**src/rtl/monster_line_scanner.sv**
```systemverilog
// Per-frame monster state snapshot, per-line active-list builder and per-pixel
// sprite hit reporter feeding the sprite ROM address and colour mux.
module monster_line_scanner #(
  parameter int MONSTERS     = 12,
  parameter int SPR_W        = 16,
  parameter int SPR_H        = 16,
  parameter int MAX_PER_LINE = 4
) (
  input  logic                     clk_game,
  input  logic                     rst_n,
  input  logic [19*MONSTERS-1:0]   state_monsters,
  input  logic                     frame_start,
  input  logic                     line_start,
  input  logic [7:0]               line_y,
  input  logic                     pix_valid,
  input  logic [7:0]               pix_x,
  output logic                     hit,
  output logic [3:0]               hit_idx,
  output logic [1:0]               hit_dir,
  output logic [3:0]               hit_row,
  output logic [3:0]               hit_col,
  output logic                     scan_busy,
  output logic                     overflow
);

  localparam int CW = $clog2(MAX_PER_LINE + 1);

  typedef enum logic [1:0] {IDLE, SCAN, READY} state_t;

  state_t          state;
  logic [18:0]     snap   [MONSTERS];
  logic [18:0]     shadow [MONSTERS];
  logic            pending;
  logic [7:0]      cur_y;
  logic [3:0]      idx;
  logic [CW-1:0]   count;

  logic [3:0]      l_idx [MAX_PER_LINE];
  logic [1:0]      l_dir [MAX_PER_LINE];
  logic [7:0]      l_x   [MAX_PER_LINE];
  logic [3:0]      l_row [MAX_PER_LINE];

  // Slot currently under examination, selected from the snapshot only.
  logic [18:0]     cur_slot;
  logic            cand;
  logic            last_slot;
  logic [7:0]      row_full;

  always_comb begin
    cur_slot = '0;
    for (int i = 0; i < MONSTERS; i++) begin
      if (idx == 4'(i)) cur_slot = snap[i];
    end
  end

  assign cand      = cur_slot[0] && (cur_y >= cur_slot[18:11]) &&
                     ({1'b0, cur_y} < ({1'b0, cur_slot[18:11]} + 9'(SPR_H)));
  assign last_slot = (idx == 4'(MONSTERS - 1));
  assign row_full  = cur_y - cur_slot[18:11];

  // Horizontal coverage per list entry; the 9-bit bound keeps x near 255 from wrapping.
  logic [MAX_PER_LINE-1:0] ent_match;

  generate
    for (genvar gi = 0; gi < MAX_PER_LINE; gi++) begin : g_match
      assign ent_match[gi] = (CW'(gi) < count) && (pix_x >= l_x[gi]) &&
                             ({1'b0, pix_x} < ({1'b0, l_x[gi]} + 9'(SPR_W)));
    end
  endgenerate

  logic       m_hit;
  logic [3:0] m_idx;
  logic [1:0] m_dir;
  logic [3:0] m_row;
  logic [3:0] m_col;
  logic [7:0] col_full;

  // Descending walk so the lowest matching entry (lowest slot) wins.
  always_comb begin
    m_hit    = 1'b0;
    m_idx    = '0;
    m_dir    = '0;
    m_row    = '0;
    m_col    = '0;
    col_full = '0;
    if (state == READY && pix_valid) begin
      for (int e = MAX_PER_LINE - 1; e >= 0; e--) begin
        if (ent_match[e]) begin
          col_full = pix_x - l_x[e];
          m_hit    = 1'b1;
          m_idx    = l_idx[e];
          m_dir    = l_dir[e];
          m_row    = l_row[e];
          m_col    = col_full[3:0];
        end
      end
    end
  end

  assign scan_busy = (state == SCAN);

  always_ff @(posedge clk_game or negedge rst_n) begin
    if (!rst_n) begin
      state    <= IDLE;
      pending  <= 1'b0;
      cur_y    <= '0;
      idx      <= '0;
      count    <= '0;
      overflow <= 1'b0;
      hit      <= 1'b0;
      hit_idx  <= '0;
      hit_dir  <= '0;
      hit_row  <= '0;
      hit_col  <= '0;
      for (int i = 0; i < MONSTERS; i++) begin
        snap[i]   <= '0;
        shadow[i] <= '0;
      end
      for (int e = 0; e < MAX_PER_LINE; e++) begin
        l_idx[e] <= '0;
        l_dir[e] <= '0;
        l_x[e]   <= '0;
        l_row[e] <= '0;
      end
    end else begin
      hit     <= m_hit;
      hit_idx <= m_idx;
      hit_dir <= m_dir;
      hit_row <= m_row;
      hit_col <= m_col;

      if (frame_start && state != SCAN) begin
        for (int i = 0; i < MONSTERS; i++) snap[i] <= state_monsters[i*19 +: 19];
        overflow <= 1'b0;
      end else if (frame_start) begin
        for (int i = 0; i < MONSTERS; i++) shadow[i] <= state_monsters[i*19 +: 19];
        pending <= 1'b1;
      end

      if (line_start) begin
        cur_y <= line_y;
        count <= '0;
        idx   <= '0;
        state <= SCAN;
      end else if (state == SCAN) begin
        if (cand) begin
          if (count < CW'(MAX_PER_LINE)) begin
            for (int e = 0; e < MAX_PER_LINE; e++) begin
              if (CW'(e) == count) begin
                l_idx[e] <= idx;
                l_dir[e] <= cur_slot[2:1];
                l_x[e]   <= cur_slot[10:3];
                l_row[e] <= row_full[3:0];
              end
            end
            count <= count + 1'b1;
          end else begin
            overflow <= 1'b1;
          end
        end
        if (last_slot) begin
          state <= READY;
          // Deferred snapshot lands as the scan exits; a same-cycle request uses the live bus.
          if (pending || frame_start) begin
            for (int i = 0; i < MONSTERS; i++)
              snap[i] <= frame_start ? state_monsters[i*19 +: 19] : shadow[i];
            pending  <= 1'b0;
            overflow <= 1'b0;
          end
        end else begin
          idx <= idx + 1'b1;
        end
      end
    end
  end

endmodule

```
**config.mk**
```make
export PLATFORM = asap7
export DESIGN_NAME = monster_line_scanner
export DESIGN_NICKNAME = d
export VERILOG_FILES = /design/src/rtl/monster_line_scanner.sv
export SDC_FILE = /design/constraint.sdc
export NUM_CORES = 1
export LEC_CHECK = 0
export ABC_CLOCK_PERIOD_IN_PS = 520
export BUFFER_PORTS_ARGS = -buffer_cell BUFx3_ASAP7_75t_R
export CORE_MARGIN = 1.5
export CORE_UTILIZATION = 45
export CORNER = TC
export DETAILED_ROUTE_END_ITERATION = 8
export GPL_TIMING_DRIVEN = 0
export PLACE_DENSITY = 0.77
export SLEW_MARGIN = 20
export SYNTH_ARGS = -nofsm -noshare
export SYNTH_HDL_FRONTEND = slang
export SYNTH_SLANG_ARGS = --single-unit
```
**constraint.sdc**
```tcl
# times in ps, capacitances in fF
create_clock -name clk_game -period 520 [get_ports clk_game]
set_input_delay 26 -clock clk_game [delete_from_list [all_inputs] [get_ports clk_game]]
set_output_delay 26 -clock clk_game [all_outputs]
set_load 0.5 [all_outputs]
```
==> results of run 1 <==
## how the worst max path moves through the flow
stage / endpoint / slack, ps / depth (start not counted)
after floorplan: l_row[5] / 0.4 / 15
after global placement: shadow[28] / -252 / 1
after detailed placement: l_x[30] / -66 / 17
after CTS: l_row[13] / -3 / 17
after global routing: l_row[13] / -24 / 17
final: l_row[13] / -18 / 15
## flip-flops by register name (all words and copies together), names as in the netlist
| register | count |
|---|---|
| hit_row | 4 |
| snap | 228 |
| shadow | 228 |
| hit_idx | 4 |
| cur_y | 8 |
| l_row | 16 |
| l_idx | 16 |
| hit_dir | 2 |
| l_dir | 8 |
| hit | 1 |
| count | 3 |
| overflow | 1 |
| idx | 4 |
| state | 2 |
| hit_col | 4 |
| pending | 1 |
| l_x | 32 |
## cell usage in the layout, fill, tap and decap left out, drive strengths merged, types with 4 or more instances in the layout
master,n
OAI22,8
OAI21,20
OA22,35
TIEHI,562
OR5,5
OA21,59
OA211,264
XOR2,5
NOR2,253
NAND2,272
AO21,270
AO222,4
AND4,18
XNOR2,12
AO22,5
DFFASRHQN,562
AO221,18
OR3,54
AND3,58
OA222,13
AND2,35
AOI21,312
OR2,43
BUF,1596
AO32,11
MAJ,19
OR4,20
INV,98
FA,10
## final cells by class
cell class                      instances  area (µm²)  share of cell area
Buffer                                224        20.5              0.0352
Clock buffer                           48        11.9              0.0205
Tie cell                              562        24.6              0.0423
Tap cell                              283        8.25              0.0142
Inverter                               94        4.23             0.00728
Sequential cell                       562         213               0.367
Multi-Input combinational cell       1845         192               0.330
Clock inverter                          5       0.816             0.00141
Timing Repair Buffer                 1324         106               0.182
## power breakdown
| group | internal [mW] | total (mW) | switching (mW) |
|---|---|---|---|
| combinational | 0.386 | 0.731 | 0.345 |
| sequential | 1.19 | 1.28 | 0.0940 |
| clock | 0.484 | 0.942 | 0.459 |
| total | 2.06 | 2.96 | 0.897 |
## cells by family (layout without fill, tap and decap cells)
family,count (synthesis),in the layout,synth area share
other,1,562,0.000102
buffers and inverters,320,1695,0.0531
flip-flops,562,562,0.499
AND/OR/NAND/NOR,764,764,0.159
XOR/XNOR,17,17,0.00638
AO/OA/AOI/OAI,1035,1035,0.272
adder cells (fa/ha/maj),29,29,0.0106
## layer usage
metal | vias up | wire, µm | track usage
M6 | 4 | 19 | 0
M2 | 20400 | 3990 | 0.293
M3 | 3837 | 7110 | 0.280
M5 | 20 | 699 | 0.0400
M7 | - | 9 | 0
M4 | 487 | 1960 | 0.0319
M1 | 12800 | - | -
## critical path: stages, from the launching register on
cell	delay (ps)
DFFASRHQNx1	82
BUFx6f	32
NAND2x2	23
OR3x2	37
NOR2x1	17
OR4x1	52
OAI21x1	27
FAx1	33
MAJx2	39
AOI22x1	19
AOI21x1	18
OR4x1	43
BUFx6f	25
BUFx12f	20
OA21x2	24
AOI21x1	12
## metrics by stage
step | hold WS, ps | cells | total power, mW | worst slack [ps]
after floorplan | 4.84 | 3289 | 1.68 | 0.430
after global placement | 50.9 | 3833 | 1.84 | -252
after detailed placement | 23.7 | 3839 | 1.84 | -65.9
after CTS | -32.3 | 4713 | 2.89 | -2.51
after global routing | -1.75 | 4947 | 3.02 | -24.0
final | 1.46 | 4947 | 2.96 | -18.4
## timing repair
item	4_1_cts	5_1_grt
endpoints found under the setup margin	76	75
cloned	2	2
gates resized for setup	47	19
endpoints found under the hold margin	690	386
pin swaps	16	20
hold buffers	786	219
setup buffers	35	14
==> impl_metrics.json, run 1 <==
{
  "gp_congestion": 0.665,
  "synthTopCellsByArea": "DFFASRHQNx1 50%, AOI21x1 8.5%, OA211x2 7.2%, NAND2x1 5.5%, AO21x1 5.5%",
  "initial_utilization": 0.455,
  "synth_top_area_share": 0.499,
  "final_area_um2": 581,
  "grt_overflow": 0,
  "r2r_slack_ps": -18,
  "clk_latency_ps": 113,
  "setup_ws_ps": -18.4,
  "viasPerCell": 7.60,
  "yosys_warnings": 1,
  "fmax_mhz": 1860,
  "drt_iter0_drc": 1076,
  "port_buffers": 261,
  "synth_area_um2": 427,
  "synth.most_common_cell": "DFFASRHQNx1",
  "netlist_top_cells_count": "562 x DFFASRHQNx1, 312 x AOI21x1, 271 x NAND2x1",
  "worst_clock_skew_ps": 16.3,
  "clk_pin_slew_ps": 23,
  "cp-startpoint": "idx[2]",
  "synth-seq-cells": 562,
  "dieArea_mm2": 0.00114,
  "min_path_cells": 6,
  "die_w_um": 33.8,
  "boundaryPins": 266,
  "dpl_cell_area_um2": 486,
  "reg2reg_from": "idx[2]",
  "setup_viol": 74,
  "vias": 37600,
  "cp.arrival_ps": 623,
  "cts_tree": "built",
  "path_max_fanout": 8,
  "fp.dieH_um": 33.8,
  "rsz0062_at_grt": "true",
  "layout_worst_path_cycle_share": 1.04,
  "worstMarginPinSlew_ps": 273,
  "ys.flop_type": "DFFASRHQNx1",
  "drive_gt1_frac": 0.454,
  "ir_drop_mv": 3.31,
  "drc_errors": 0,
  "r2r_cells": 15,
  "grt_max_degree": 113,
  "avgSynthCellArea_um2": 0.157,
  "hp-start": "state_monsters[46]",
  "fin_util": 0.618,
  "leakage_nw": 479,
  "clkSinkCount": 562,
  "synth_top_cell_by_area": "DFFASRHQNx1",
  "grt_pass1_wl_mm": 19.0,
  "first_pass_iters": 5,
  "yosysSeqAreaShare": 0.499,
  "nNetsFinal": 4903,
  "async_flop_share": 1.00,
  "synth_cell_type_count": 50,
  "clock_path_buffers": 3,
  "htreeDepth": 1,
  "netlist_instances": 2728,
  "core_um2": 939,
  "final.setup.tns_ps": -638,
  "p_per_area_mw_per_mm2": 5090,
  "cts_made_buffers": 31,
  "maxCapViolations": 0,
  "finalMaxSlewViolations": 0,
  "insertedDiodeCount": 0,
  "grt_pass1_vias": 32200,
  "fp-row-count": 113,
  "path_class": "reg2reg",
  "wl_per_cell_um": 2.79,
  "fillers": 4251,
  "dp_hpwl_mm": 9.39,
  "r2r-end": "l_row[13]",
  "violations": "negative setup slack",
  "hold_viol": 0,
  "cp-start-kind": "register",
  "max-slew-margin-rel": 0.147,
  "worstSetupEndpointType": "register",
  "worstPathRequired_ps": 604,
  "run_status": "complete, but fails checks",
  "ant_nets": 0,
  "synthToLayoutAreaGrowth_pct": 35.9,
  "hold_end": "shadow[179]",
  "track_usage": 0.132,
  "routed_wl_mm": 13.8,
  "cts_root_buf": "BUFx8",
  "layout_min_cycle_time_ps": 538,
  "worstHoldPathType": "in2reg"
}
No activity file was read; power rests on OpenSTA's default activity.
==> run 2, diff against run 1 <==
Settings changed: CORE_UTILIZATION 45 to 55, PLACE_DENSITY 0.77 to 0.89, RECOVER_POWER from default to 25.
==> run 2 against run 1 <==
Final area is 0.26% lower. Core utilization up 14 points. Highest routed layer unchanged. Global-route usage increased by 3.9 points. Die area fell by 17%. Final cell count shrank 0.44%. The flow finishes with violations (max-capacitance violations, max-slew violations, negative setup slack).
==> impl_metrics.json, run 2 (same netlist as run 1, synthesis figures left out) <==
{
  "hold_end": "shadow[194]",
  "hold_viol": 0,
  "reg2reg_from": "idx[0]",
  "track_usage": 0.171,
  "power_switching_mw": 0.965,
  "final_area_um2": 579,
  "max-slew-margin-rel": -0.923,
  "cp-start-kind": "register",
  "boundaryPins": 266,
  "grt_max_degree": 114,
  "cts_made_buffers": 30,
  "drc_errors": 0,
  "final_cell_mix": "1188 x BUFx2, 562 x DFFASRHQNx1, 562 x TIEHIx1",
  "hp-start": "state_monsters[23]",
  "p_int_mw": 2.04,
  "first_pass_iters": 4,
  "ir_drop_mv": 3.77,
  "clk_pin_slew_ps": 25,
  "core_um2": 766,
  "layout_worst_path_cycle_share": 1.06,
  "setup_ws_ps": -29.7,
  "path_max_fanout": 10,
  "cts_root_buf": "BUFx8",
  "finalMaxSlewViolations": 213,
  "die_w_um": 30.9,
  "p_per_area_mw_per_mm2": 5190,
  "insertedDiodeCount": 0,
  "dpl_cell_area_um2": 485,
  "worstSetupEndpointType": "register",
  "r2r_slack_ps": -30,
  "dp_hpwl_mm": 9.08,
  "grt_pass1_wl_mm": 20.5,
  "cts_tree": "built",
  "grt_overflow": 0,
  "worstPathRequired_ps": 598,
  "fp.dieH_um": 30.9,
  "drt_iter0_drc": 1652,
  "r2r_cells": 16,
  "path_class": "reg2reg",
  "drive_gt1_frac": 0.456,
  "p_seq_frac": 0.429,
  "dieArea_um2": 953,
  "setup_viol": 77,
  "grt_pass1_vias": 34000,
  "fmax_mhz": 1820,
  "whs_ps": 1.05,
  "gp_congestion": 0.684,
  "largestRegisters": "shadow (228), snap (228), l_x (32)",
  "viasPerCell": 8.42,
  "clock_path_buffers": 3,
  "r2r-end": "l_row[5]",
  "worstMarginPinSlew_ps": 615,
  "final_common_cell": "BUFx2",
  "ant_nets": 0,
  "min_path_cells": 6,
  "nNetsFinal": 4904,
  "maxCapViolations": 1,
  "leakage_nw": 478,
  "wl_per_cell_um": 3.24,
  "combPwrFrac": 0.249,
  "fin_util": 0.756,
  "p_sw_frac": 0.321,
  "routed_wl_mm": 16.0,
  "pwr-share-clk": 0.322,
  "placed_cells": 3811,
  "htreeDepth": 1,
  "cp.arrival_ps": 628,
  "synthToLayoutAreaGrowth_pct": 35.6,
  "vias": 41500,
  "port_buffers": 261,
  "clkSinkCount": 562,
  "run_status": "complete, but fails checks",
  "layout_min_cycle_time_ps": 550,
  "initial_utilization": 0.558,
  "worstHoldPathType": "in2reg",
  "instances_no_fill": 4925,
  "clk_latency_ps": 115,
  "worst_clock_skew_ps": 19.8,
  "fp-row-count": 102,
  "violations": "max-capacitance violations, max-slew violations, negative setup slack",
  "rsz0062_at_grt": "true"
}
run 2: critical path, stage by stage (launching register included):
cell,delay (ps)
DFFASRHQNx1,62
BUFx6f,26
BUFx12f,22
BUFx6f,18
BUFx3,17
OR2x2,21
OAI21x1,20
AO221x1,40
OR4x1,39
OA211x2,43
OR4x1,43
AO22x2,40
AND3x1,25
AND3x1,21
BUFx6f,23
BUFx12f,24
AOI21x1,13
run 2: worst max-delay path by stage:
stage,from,end,cells after the start
floorplan,idx[1],l_row[5],15
global placement,rst_n,shadow[23],1
detailed placement,idx[1],l_x[30],16
CTS,idx[0],l_row[5],17
global route,idx[0],l_dir[3],17
finish,idx[0],l_row[5],16
run 2: metal layers:
metal  vias to the layer above  wire length [µm]  global-route usage
M1                       12900                 -                   -
M2                       21200              3510               0.344
M3                        6291              7960               0.363
M7                           -                24             0.00476
M4                        1059              3010              0.0630
M5                          73              1410              0.0652
M6                          10                56             0.00154
run 2: power groups by stage:
stage | logic [mW] | registers (mW) | clock network [mW]
after detailed placement | 0.525 | 1.31 | 0
final | 0.748 | 1.29 | 0.968
after global routing | 0.764 | 1.29 | 0.981
after global placement | 0.512 | 1.32 | 0
after CTS | 0.667 | 1.28 | 0.934
after floorplan | 0.390 | 1.29 | 0
run 2: area by class of cell:
type,instances,area [µm²]
clock inverters,13,1.82
tie cells,562,24.6
clock buffers,43,11.3
multi-input cells,1845,192
plain buffers,225,20.3
fillers,2498,187
well taps,256,7.46
repair buffers,1325,104
inverters,94,4.23
flip-flops and latches,562,213
run 2: timing repair:
| action | CTS | global route |
|---|---|---|
| hold buffers | 784 | 215 |
| hold endpoints to repair | 846 | 370 |
| gates cloned | 3 | 1 |
| setup endpoints to repair | 76 | 76 |
| pin swaps | 20 | 20 |
| setup buffers | 41 | 15 |
run 2: metrics by stage:
step                power (mW)  setup TNS [ps]  worst slack [ps]
finish                    3.01           -1742             -29.7
CTS                       2.88            -199             -8.06
global placement          1.84         -109249              -235
floorplan                 1.68               0             0.430
global route              3.04           -2268             -35.8
detailed placement        1.83           -3032             -56.8
